## config.mk

```make
export PLATFORM = ihp-sg13g2
export DESIGN_NAME = pwm_tone_gen_flat
export DESIGN_NICKNAME = d
export VERILOG_FILES = /design/src/rtl/pwm_tone_gen_if.sv /design/src/rtl/pwm_tone_gen.sv /design/src/flat_wrapper.sv
export SDC_FILE = /design/constraint.sdc
export NUM_CORES = 1
export LEC_CHECK = 0
export BUFFER_PORTS_ARGS = -buffer_cell sg13g2_buf_2
export CORE_MARGIN = 20
export CORE_UTILIZATION = 55
export CTS_BUF_LIST = sg13g2_buf_4
export CTS_CLUSTER_SIZE = 7
export DETAILED_ROUTE_END_ITERATION = 8
export GPL_ROUTABILITY_DRIVEN = 0
export PLACE_DENSITY_LB_ADDON = 0.05
export SYNTH_ARGS = -nofsm -noshare
export SYNTH_HDL_FRONTEND = slang
export SYNTH_SLANG_ARGS = --single-unit
```

## constraint.sdc

```tcl
create_clock -name clk -period 2.84 [get_ports clk]
set_clock_uncertainty 0.05 [all_clocks]
set_input_delay 0.284 -clock clk [delete_from_list [all_inputs] [get_ports clk]]
set_output_delay 0.284 -clock clk [all_outputs]
set_load 0.05 [all_outputs]
```

## src/rtl/pwm_tone_gen_if.sv

```systemverilog
// rtl/pwm_tone_gen_if.sv - sequencer-to-tone-generator bundle
interface pwm_tone_gen_if #(
    parameter int CNT_W = 32
);
    logic             cnt_en;
    logic [CNT_W-1:0] counter_arr;
    logic [CNT_W-1:0] counter_ccr;
    logic             o_pwm;
    logic             period_tick;
    logic             active;

    // note source side: presents period/duty, observes the waveform
    modport master (
        output cnt_en,
        output counter_arr,
        output counter_ccr,
        input  o_pwm,
        input  period_tick,
        input  active
    );

    // tone generator side
    modport slave (
        input  cnt_en,
        input  counter_arr,
        input  counter_ccr,
        output o_pwm,
        output period_tick,
        output active
    );
endinterface

```

## src/rtl/pwm_tone_gen.sv

```systemverilog
// rtl/pwm_tone_gen.sv - glitch-free square-wave PWM tone generator for the buzzer
module pwm_tone_gen #(
    parameter int CNT_W = 32
) (
    input  logic          clk,
    input  logic          rst,
    pwm_tone_gen_if.slave bus
);
    typedef enum logic {
        IDLE = 1'b0,
        RUN  = 1'b1
    } state_t;

    localparam logic [CNT_W-1:0] ONE = CNT_W'(1);

    state_t           state;
    logic [CNT_W-1:0] cnt;
    logic [CNT_W-1:0] arr_sh;
    logic [CNT_W-1:0] ccr_sh;
    logic             pwm_q;
    logic             tick_q;
    logic             active_q;

    logic [CNT_W-1:0] arr_last;
    logic [CNT_W-1:0] cnt_inc;
    logic             terminal;
    logic             load_ok;
    logic             req_is_one;
    logic             pwm_level;

    // Decode helpers; arr_last is only meaningful while arr_sh != 0,
    // the guard keeps it from wrapping when idle.
    always_comb begin
        arr_last   = (arr_sh != '0) ? (arr_sh - ONE) : '0;
        cnt_inc    = cnt + ONE;
        terminal   = (state == RUN) && (cnt == arr_last);
        load_ok    = bus.cnt_en && (bus.counter_arr != '0);
        req_is_one = (bus.counter_arr == ONE);
        pwm_level  = (state == RUN) && (cnt < ccr_sh);
    end

    // Period FSM with shadow latching at boundaries; every output is a
    // register so the buzzer pin never sees combinational glitches.
    // period_tick is pre-decoded from the next counter value so it is high
    // in the same cycle that cnt holds arr_sh - 1.
    always_ff @(posedge clk) begin
        if (rst) begin
            state    <= IDLE;
            cnt      <= '0;
            arr_sh   <= '0;
            ccr_sh   <= '0;
            pwm_q    <= 1'b0;
            tick_q   <= 1'b0;
            active_q <= 1'b0;
        end else begin
            // one-cycle lag behind cnt; a final RUN value is flushed to 0
            // on the edge after the block drops to IDLE
            pwm_q <= pwm_level;
            case (state)
                IDLE: begin
                    cnt <= '0;
                    if (load_ok) begin
                        state    <= RUN;
                        arr_sh   <= bus.counter_arr;
                        ccr_sh   <= bus.counter_ccr;
                        tick_q   <= req_is_one;
                        active_q <= 1'b1;
                    end else begin
                        tick_q   <= 1'b0;
                        active_q <= 1'b0;
                    end
                end
                RUN: begin
                    if (terminal) begin
                        cnt <= '0;
                        if (load_ok) begin
                            arr_sh   <= bus.counter_arr;
                            ccr_sh   <= bus.counter_ccr;
                            tick_q   <= req_is_one;
                            active_q <= 1'b1;
                        end else begin
                            // rest note or disable: period done, go silent
                            state    <= IDLE;
                            arr_sh   <= '0;
                            ccr_sh   <= '0;
                            tick_q   <= 1'b0;
                            active_q <= 1'b0;
                        end
                    end else begin
                        // mid-period: inputs ignored, latched values rule
                        cnt      <= cnt_inc;
                        tick_q   <= (cnt_inc == arr_last);
                        active_q <= 1'b1;
                    end
                end
                default: begin
                    state    <= IDLE;
                    cnt      <= '0;
                    arr_sh   <= '0;
                    ccr_sh   <= '0;
                    tick_q   <= 1'b0;
                    active_q <= 1'b0;
                end
            endcase
        end
    end

    assign bus.o_pwm       = pwm_q;
    assign bus.period_tick = tick_q;
    assign bus.active      = active_q;
endmodule
```

## src/flat_wrapper.sv

```systemverilog
// flat-port wrapper written by rule: the top's interface ports become plain ports
module pwm_tone_gen_flat 
#(
    parameter int CNT_W = 32
)
  (clk, rst, bus_cnt_en, bus_counter_arr, bus_counter_ccr, bus_o_pwm, bus_period_tick, bus_active);
  pwm_tone_gen_if #(.CNT_W(CNT_W)) bus_i ();
  input  logic clk;
  input  logic rst;
  input wire logic [$bits(bus_i.cnt_en)-1:0] bus_cnt_en;
  input wire logic [$bits(bus_i.counter_arr)-1:0] bus_counter_arr;
  input wire logic [$bits(bus_i.counter_ccr)-1:0] bus_counter_ccr;
  output wire logic [$bits(bus_i.o_pwm)-1:0] bus_o_pwm;
  output wire logic [$bits(bus_i.period_tick)-1:0] bus_period_tick;
  output wire logic [$bits(bus_i.active)-1:0] bus_active;
  assign bus_i.cnt_en = bus_cnt_en;
  assign bus_i.counter_arr = bus_counter_arr;
  assign bus_i.counter_ccr = bus_counter_ccr;
  assign bus_o_pwm = bus_i.o_pwm;
  assign bus_period_tick = bus_i.period_tick;
  assign bus_active = bus_i.active;
  pwm_tone_gen #(.CNT_W(CNT_W)) u_core (.clk(clk), .rst(rst), .bus(bus_i));
endmodule
```

==> impl_metrics.json, run 1 <==
{
  "outcome": "finished with violations",
  "violations": "max-fanout violations",
  "drcViolationCount": 0,
  "p_leak_nw": 692,
  "cts_root_buffer": "buf_4",
  "place_ws_ns": 0.0710,
  "die_h_um": 207,
  "cts_made_buffers": 17,
  "syn2layout_area_growth_pct": 10.3,
  "hp-class": "input pin to flip-flop",
  "r2r_slack_ns": 0.07,
  "die_w_um": 207,
  "start_util_pct": 56.7,
  "r2r_start": "u_core.arr_sh[19]",
  "synth_warnings": 1,
  "ioPinCount": 70,
  "wire_per_inst_um": 27.4,
  "port-buffer-count": 69,
  "layout_commonest_cell": "buf_1",
  "timing.final.crit_share_pct": 97.6,
  "ys_types": 35,
  "num_rows": 43,
  "reg2regPathDepth": 16,
  "syn_inst": 1104,
  "mappedNetlistArea_um2": 15400,
  "drt.antenna.violating_nets": 0,
  "synth_area_leaders": "dfrbpq_1 32%, a21o_1 6.8%, nand3_1 5.9%, xnor2_1 4.9%, nor2_2 4.4%",
  "yosysTopAreaCell": "dfrbpq_1",
  "drive_gt1_share_pct": 15.3,
  "worstPathMaxFanout": 7,
  "path_clk_slew_ns": 0.06,
  "coreArea_um2": 27100,
  "seq_area_um2": 4850,
  "groute.usage.overall_pct": 11.4,
  "clock_latency_ns": 0.32,
  "fill_cells": 1528,
  "clock_sinks": 99,
  "cts_max_path_buffers": 2,
  "layout_common_cells": "109 x buf_1, 100 x nand3_1, 99 x tiehi",
  "antenna_found_initial": 0,
  "taps": 0,
  "overflow": 0,
  "whs_ns": 0.0880,
  "setup_viol": 0,
  "critical_path.startpoint": "u_core.arr_sh[19]",
  "multi_input_area_um2": 8920,
  "rsz0062_at_grt": "true",
  "grt_max_degree": 17,
  "ys_seq_elements": 99,
  "slew_viol_final": 0,
  "power_density_nw_per_um2": 195,
  "crit_path_end": "u_core.arr_sh[17]",
  "criticalPathCategory": "flip-flop to flip-flop",
  "fmax_ghz": 0.361,
  "yosysTopAreaCellShare_pct": 31.6,
  "start_kind": "flip-flop",
  "finalWirelength_um": 36500,
  "final_nets": 1387,
  "drt-pass1-iter-count": 5,
  "syn_area_per_cell_um2": 13.9,
  "die_area_um2": 42900,
  "grt_first_pass_wirelength_um": 55700,
  "relSlewSlack_pct": 84.2,
  "num_antenna_cells": 0,
  "fin_crit_ns": 2.77,
  "num_vias": 8599,
  "drv_fanout": 1,
  "yosysSeqAreaShare_pct": 31.6,
  "r2r-end": "u_core.arr_sh[17]",
  "hold_viol_final": 0,
  "fin_ws_ns": 0.0672,
  "worstMarginPinSlew_ns": 0.395,
  "wl_metal4_um": 2260,
  "crit_path_end_kind": "flip-flop",
  "vdd.ir_drop.worst_mv": 3.30,
  "drv_cap": 0,
  "routedLengthmetal2_um": 17800,
  "htreeDepth": 4,
  "dr_wl_metal3_um": 16300,
  "first_iter_violations": 544,
  "crit_arrival_ns": 2.92,
  "crit_required_ns": 2.99,
  "vias_per_cell": 6.46,
  "hpwlAfterDp_um": 29600,
  "hold_buffers": 0,
  "grt_pass1_vias": 8308,
  "cts_tree": "built"
}
==> metal layers <==
metal | part of all wire (%) | global-route usage (%) | vias to the layer above
Metal5 | 0.34 | 0 | -
Metal3 | 45 | 18.6 | 381
Metal1 | - | - | 4292
Metal2 | 49 | 28.0 | 3909
Metal4 | 6.2 | 0.178 | 17
==> logic make-up (layout without fill, tap and decap cells) <==
group | Yosys count | after routing | synth area share, %
DFF | 99 | 99 | 31.6
other | 1 | 99 | 0.0473
muxes | 3 | 3 | 0.354
AOI/OAI and AO/OA | 226 | 226 | 16.2
buffers and inverters | 160 | 289 | 10.4
and+or+nand+nor | 539 | 539 | 34.2
xor gates and xnor gates | 76 | 76 | 7.18
==> worst max-delay path: stages (launching register included) <==
cell,delay (ns)
dfrbpq_1,0.27
nor4_2,0.25
nand4_1,0.19
buf_2,0.14
nor4_2,0.11
buf_2,0.17
buf_1,0.17
and2_1,0.11
or4_1,0.09
nand4_1,0.09
buf_2,0.11
or4_1,0.25
nor3_2,0.16
buf_4,0.17
buf_2,0.15
nor2_1,0.06
a21o_1,0.11
==> registers in the layout (all words and copies together) (netlist names) <==
signal	flops
u_core.bus.period_tick	1
u_core.arr_sh	32
u_core.bus.active	1
u_core.ccr_sh	32
u_core.bus.o_pwm	1
u_core.cnt	32
==> how the worst min path moves through the flow <==
stage | depth (start not counted) | endpoint | start | slack (ns)
2_1_floorplan | 3 | u_core.ccr_sh[10] | u_core.ccr_sh[10] | 0.28
3_3_place_gp | 2 | u_core.cnt[6] | u_core.cnt[6] | 0.29
3_5_place_dp | 3 | u_core.ccr_sh[25] | u_core.ccr_sh[25] | 0.30
4_1_cts | 2 | u_core.arr_sh[0] | rst | 0.06
5_1_grt | 2 | u_core.ccr_sh[22] | bus_counter_ccr[22] | 0.04
6_report | 2 | u_core.arr_sh[0] | rst | 0.09
==> synth_stat cells, drive strengths merged <==
master,n
nand4,46
o21ai,63
a22oi,21
buf,114
or4,13
nor2b,21
nor4,39
xnor2,52
xor2,24
and2,19
mux2,3
nand3,100
a21o,82
nand3b,13
inv,46
a21oi,42
nand2,42
nand2b,25
tiehi,1
and3,7
or2,10
nor2,152
a221oi,18
and4,11
or3,3
dfrbpq,99
nor3,38
==> stage by stage <==
step	total power, mW	TNS [ns]	cell area [µm²]	cells	util, %
floorplan	2.51	0	16100	1202	-
global route	3.44	-0.180	16900	1331	62.6
detailed placement	2.71	0	16400	1282	60.7
global placement	2.70	0	16400	1282	60.7
finish	3.31	0	16900	1331	62.6
CTS	3.27	0	16700	1312	61.9
==> cell type report <==
cell class,count,area share (%)
flip-flops and latches,99,28.6
multi-input cells,844,52.6
clock inverters,13,0.418
repair buffers,213,11.1
clock buffers,17,1.46
inverters,46,1.48
tie cells,99,4.24
==> power by group <==
group | internal, mW | total, mW | switching (mW)
clock network | 0.233 | 0.570 | 0.336
registers | 1.95 | 1.99 | 0.0408
logic | 0.299 | 0.748 | 0.448
==> timing repair <==
item,CTS,global route
setup buffers,0,19
endpoints found under the setup margin,0,86
resized for setup,0,14
No activity file was read; power rests on OpenSTA's default activity.
==> inputs of run 2 (changes only) <==
--- a/config.mk
+++ b/config.mk
@@ -5,6 +5,7 @@
 export SDC_FILE = /design/constraint.sdc
 export NUM_CORES = 1
 export LEC_CHECK = 0
+export ABC_AREA = 1
 export BUFFER_PORTS_ARGS = -buffer_cell sg13g2_buf_2
 export CORE_MARGIN = 20
 export CORE_UTILIZATION = 55
==> impl_metrics.json, run 2 <==
{
  "outcome": "finished with violations",
  "violations": "max-fanout violations",
  "routedLengthmetal2_um": 11600,
  "synth_common_cells": "170 x nand2_1, 99 x dfrbpq_1, 97 x nand3_1, 80 x nor2_1, 77 x inv_1",
  "worstMarginPinSlew_ns": 0.356,
  "wl_metal4_um": 568,
  "stdcell_area_um2": 14000,
  "slowest_delay_ns": 0.22,
  "p_int_mw": 2.39,
  "layout_common_cells": "164 x nand2_1, 99 x tiehi, 97 x nand3_1, 97 x dfrbpq_1, 90 x inv_1",
  "grt_first_pass_wirelength_um": 38100,
  "path_clk_slew_ns": 0.06,
  "slew_viol_final": 0,
  "cts_tree": "built",
  "place_area_um2": 13500,
  "synth_warnings": 1,
  "metal4_usage_pct": 0,
  "finalWirelength_um": 23800,
  "drt.antenna.violating_nets": 0,
  "crit_path_end_kind": "flip-flop",
  "fmax_ghz": 0.372,
  "pwr-share-clk_pct": 18.3,
  "synthMostInstantiatedCell": "nand2_1",
  "fin_crit_ns": 2.69,
  "timing.final.crit_share_pct": 94.6,
  "hp-class": "input pin to flip-flop",
  "seq_power_share_pct": 65.2,
  "die_h_um": 188,
  "slowest_stage": "dfrbpq_2",
  "worstPathMaxFanout": 8,
  "switchingPower_uw": 640,
  "cts_made_buffers": 17,
  "yosysSeqAreaShare_pct": 40.4,
  "groute.usage.overall_pct": 9.07,
  "dr_wl_metal3_um": 11500,
  "drv_fanout": 1,
  "clock_sinks": 99,
  "top_usage_layer": "Metal2",
  "synthFlopType": "dfrbpq_1",
  "final_nets": 1203,
  "syn_inst": 901,
  "power_density_nw_per_um2": 216,
  "num_vias": 6273,
  "first_iter_violations": 312,
  "grt_max_degree": 17,
  "clock_latency_ns": 0.30,
  "p_sw_share_pct": 21.1,
  "syn2layout_area_growth_pct": 17.1,
  "start_util_pct": 56.7,
  "hold_viol_final": 0,
  "drv_cap": 0,
  "drive_gt1_share_pct": 12.3,
  "layout_commonest_cell": "nand2_1",
  "path_common_cell": "nand2_2",
  "mappedNetlistArea_um2": 12000,
  "cts_max_path_buffers": 2,
  "die_w_um": 188,
  "hpwlAfterDp_um": 19300,
  "num_antenna_cells": 0,
  "yosysTopAreaCellShare_pct": 40.4,
  "comb_power_share_pct": 16.5,
  "relSlewSlack_pct": 85.8,
  "grt_pass1_vias": 6347,
  "syn_area_per_cell_um2": 13.3,
  "ys_seq_elements": 99,
  "start_kind": "flip-flop",
  "htreeDepth": 4,
  "fin_util_pct": 66.3,
  "port-buffer-count": 69,
  "yosysTopAreaCell": "dfrbpq_1",
  "vdd.ir_drop.worst_mv": 4.93,
  "use_metal3_pct": 16.0,
  "synth_area_leaders": "dfrbpq_1 40%, nand2_1 10%, nand3_1 7.3%, xnor2_1 6.1%, nor2_1 4.8%",
  "power_mw": 3.03,
  "setup_viol": 0,
  "coreArea_um2": 21200,
  "drt-pass1-iter-count": 5,
  "drcViolationCount": 0,
  "p_leak_nw": 485,
  "ioPinCount": 70,
  "reg_top3": "u_core.arr_sh: 32 flops, u_core.ccr_sh: 32 flops, u_core.cnt: 32 flops",
  "vias_per_cell": 5.47,
  "overflow": 0,
  "wire_per_inst_um": 20.7,
  "criticalPathCategory": "flip-flop to flip-flop",
  "use_metal2_pct": 20.8,
  "cts_root_buffer": "buf_4",
  "antenna_found_initial": 0,
  "taps": 0,
  "die_area_um2": 35200,
  "worstPathCellList": "nor3_2 > nand2_2 > nor3_2 > nand2_2 > nor2_2 > nand2_2 > nor2b_2 > nand3_1 > nor2_2 > inv_1 > nor2_2 > nand2_2 > o21ai_1 > a21oi_2 > nor2_1 > nor3_2 > nand2_2 > nand2_2 > o21ai_1 > buf_4 > buf_1 > buf_2 > nand2_1 > o21ai_1",
  "num_rows": 38,
  "crit_arrival_ns": 2.80,
  "crit_required_ns": 2.96,
  "ys_types": 34
}
## run 2: cell types whose count changed after synthesis, sizes merged, moves of 11 or more
cell,delta
nand2,+133
a21o,-78
nor2,-69
buf,-62
inv,+32
nand4,-31
nor4,-27
xor2,-18
and2,-15
a21oi,+14
a221oi,-13
or4,-13
nand3b,-11
## run 2: final timing paths
kind,startpoint,slack [ns],endpoint,cells after the start
worst max-delay path,u_core.arr_sh[1],0.15,u_core.ccr_sh[28],24
worst min-delay path,bus_counter_ccr[1],0.1,u_core.ccr_sh[1],3
worst max register to register,u_core.arr_sh[1],0.15,u_core.ccr_sh[28],24
worst min register to register,u_core.ccr_sh[0],0.26,u_core.ccr_sh[0],2
## run 2: layout make-up
cell class	instances	area [µm²]
inverter	78	426
tie	99	719
clock inverter	13	70.8
fill	1184	7130
timing repair buffer	170	1470
clock buffer	17	247
sequential	99	4850
multi-input combinational	671	6250
## run 2: cell families after synthesis
| kind of cell | synth area share (%) |
|---|---|
| compound gates | 11.1 |
| xor+xnor | 6.78 |
| buf+inv | 8.17 |
| flops | 40.4 |
| other cells | 0.0605 |
| simple gates | 33.4 |
## run 2: timing repair
action                                  in CTS  in global routing
resized for setup                            3                 24
endpoints found under the setup margin      65                 98
endpoints found under the hold margin        0                  0
pin swaps                                    0                 11
hold buffers                                 0                  0
setup buffers                                0                 18
## run 2: power groups by stage
stage	Clock, mW	Sequential (mW)	Combinational [mW]
CTS	0.577	1.97	0.472
floorplan	0	1.99	0.350
finish	0.555	1.97	0.499
detailed placement	0	2.00	0.468
global route	0.627	1.98	0.559
global placement	0	2.00	0.465
## run 2: per-stage QoR
stage               hold WS, ns  TNS (ns)  worst slack [ns]  cells
finish                   0.0999         0             0.154   1147
global route             0.0692     -1.55           -0.0890   1147
CTS                      0.0821         0           0.00425   1129
detailed placement        0.246    -0.403           -0.0333   1099
global placement          0.240         0            0.0401   1099
floorplan                 0.226         0             0.195    999
## run 2: metal layers
metal	vias up	share of wire (%)
Metal5	-	0.10
Metal4	3	2.4
Metal3	105	49
Metal2	2735	49
Metal1	3430	-
## run 2: worst max-delay path: cells and delay by family (launching register included)
kind	cells	cell delay [ns]
buffers and inverters	4	0.43
flip-flops	1	0.22
AO/OA/AOI/OAI	4	0.39
AND/OR/NAND/NOR	16	1.44
==> inputs of run 3 (changes only) <==
==> constraint.sdc (replaced) <==
create_clock -name clk -period 2.84 [get_ports clk]
set_clock_uncertainty 0.05 [all_clocks]
set_input_delay 0.142 -clock clk [delete_from_list [all_inputs] [get_ports clk]]
set_output_delay 0.142 -clock clk [all_outputs]
set_load 0.05 [all_outputs]
==> impl_metrics.json, run 3 (synthesized netlist as in run 2, its figures left out) <==
{
  "outcome": "finished with violations",
  "violations": "max-fanout violations",
  "setup_viol": 0,
  "fill_cells": 1071,
  "die_w_um": 188,
  "htreeDepth": 4,
  "cts_max_path_buffers": 2,
  "die_area_um2": 35200,
  "cts_made_buffers": 17,
  "crit_required_ns": 2.97,
  "path_clk_slew_ns": 0.06,
  "grt_pass1_vias": 6678,
  "drv_cap": 0,
  "final_nets": 1263,
  "dpl.cell_count": 1100,
  "grt_first_pass_wirelength_um": 40100,
  "drt.antenna.violating_nets": 0,
  "timing.final.crit_share_pct": 92.8,
  "relSlewSlack_pct": 87.8,
  "drive_gt1_share_pct": 12.4,
  "worstPathMaxFanout": 8,
  "vias_per_cell": 5.46,
  "final-instance-count-excl-fill": 1207,
  "finalWirelength_um": 25300,
  "slew_viol_final": 0,
  "syn2layout_area_growth_pct": 25.7,
  "overflow": 0,
  "taps": 0,
  "start_kind": "flip-flop",
  "vdd.ir_drop.worst_mv": 6.16,
  "crit_arrival_ns": 2.77,
  "fin_crit_ns": 2.64,
  "antenna_found_initial": 0,
  "cts_tree": "built",
  "drt-pass1-iter-count": 5,
  "coreArea_um2": 21200,
  "p_leak_nw": 454,
  "hp-class": "input pin to flip-flop",
  "grt_max_degree": 17,
  "reg_top3": "u_core.arr_sh: 32 flops, u_core.ccr_sh: 32 flops, u_core.cnt: 32 flops",
  "clock_sinks": 99,
  "wire_per_inst_um": 20.9,
  "drcViolationCount": 0,
  "layout_common_cells": "164 x nand2_1, 99 x tiehi, 97 x nand3_1",
  "hpwlAfterDp_um": 19200,
  "tns_ns": 0,
  "num_vias": 6589,
  "criticalPathCategory": "flip-flop to flip-flop",
  "die_h_um": 188,
  "drv_fanout": 1,
  "port-buffer-count": 69,
  "worstMarginPinSlew_ns": 0.305,
  "start_util_pct": 56.7,
  "fmax_ghz": 0.379,
  "crit_path_end_kind": "flip-flop",
  "num_rows": 38,
  "power_density_nw_per_um2": 204,
  "ioPinCount": 70,
  "cts_root_buffer": "buf_4",
  "groute.usage.overall_pct": 9.65,
  "hold_viol_final": 0,
  "layout_commonest_cell": "nand2_1",
  "first_iter_violations": 342,
  "num_antenna_cells": 0,
  "clock_latency_ns": 0.32
}
## run 3: timing repair
action	4_1_cts	5_1_grt
gates resized for setup	1	35
pin swaps	0	12
endpoints found under the setup margin	15	98
setup buffers	0	12
hold endpoints to repair	63	1
hold buffers	64	1
## run 3: metal layers
| metal | GRT usage, % | routed length, µm | up-vias |
|---|---|---|---|
| Metal5 | 0 | 49 | - |
| Metal2 | 22.5 | 12600 | 2873 |
| Metal1 | - | - | 3565 |
| Metal3 | 16.7 | 11900 | 146 |
| Metal4 | 0.0631 | 733 | 5 |
## run 3: worst max-delay path, cell delays in order (launching register included)
cell and delay (ns):
dfrbpq_1 0.22, nor3_2 0.12, nand2_2 0.08, nor3_2 0.15, nand3_1 0.13, nor2b_1 0.08, nand2_1 0.09, buf_2 0.13
nand2_1 0.10, nor2_1 0.05, nor4_1 0.15, nand3_1 0.14, nor3_2 0.12, nand4_1 0.15, nor3_1 0.14, nand2_2 0.10
nand2_2 0.07, buf_8 0.10, buf_8 0.08, buf_2 0.10, nand3_1 0.08, a21oi_1 0.08
## run 3: layout make-up
cell class              instances  area [µm²]  share of cell area [%]
repair buffers                230        2490                    16.5
clock inverters                13        70.8                   0.469
tie cells                      99         719                    4.77
flip-flops and latches         99        4860                    32.2
multi-input cells             671        6260                    41.5
inverters                      78         430                    2.85
clock buffers                  17         247                    1.64
## run 3: path summary, 6_finish.rpt
kind / from / end / slack, ns / depth (start not counted)
worst max-delay path: u_core.arr_sh[1] / u_core.ccr_sh[26] / 0.20 / 21
worst min-delay path: bus_cnt_en / u_core.arr_sh[0] / 0.05 / 4
worst max register to register: u_core.arr_sh[1] / u_core.ccr_sh[26] / 0.20 / 21
worst min register to register: u_core.ccr_sh[27] / u_core.ccr_sh[27] / 0.26 / 2
## run 3: power breakdown
group / internal [mW] / total, mW / switching [mW]
clock network: 0.233 / 0.548 / 0.316
registers: 1.94 / 1.97 / 0.0308
logic: 0.257 / 0.554 / 0.297
total: 2.43 / 3.08 / 0.644
## run 3: stage by stage
stage | utilization [%] | worst slack, ns | total power [mW] | instance area (µm²) | hold WS (ns)
after floorplan | - | 0.195 | 2.34 | 12700 | 0.195
after global placement | 63.6 | 0.0873 | 2.46 | 13500 | 0.241
after detailed placement | 63.6 | -0.00121 | 2.47 | 13500 | 0.243
after CTS | 70.1 | 0.0413 | 3.07 | 14800 | 0.0293
after global routing | 71.2 | -0.0303 | 3.21 | 15100 | 0.00223
final | 71.2 | 0.204 | 3.08 | 15100 | 0.0512
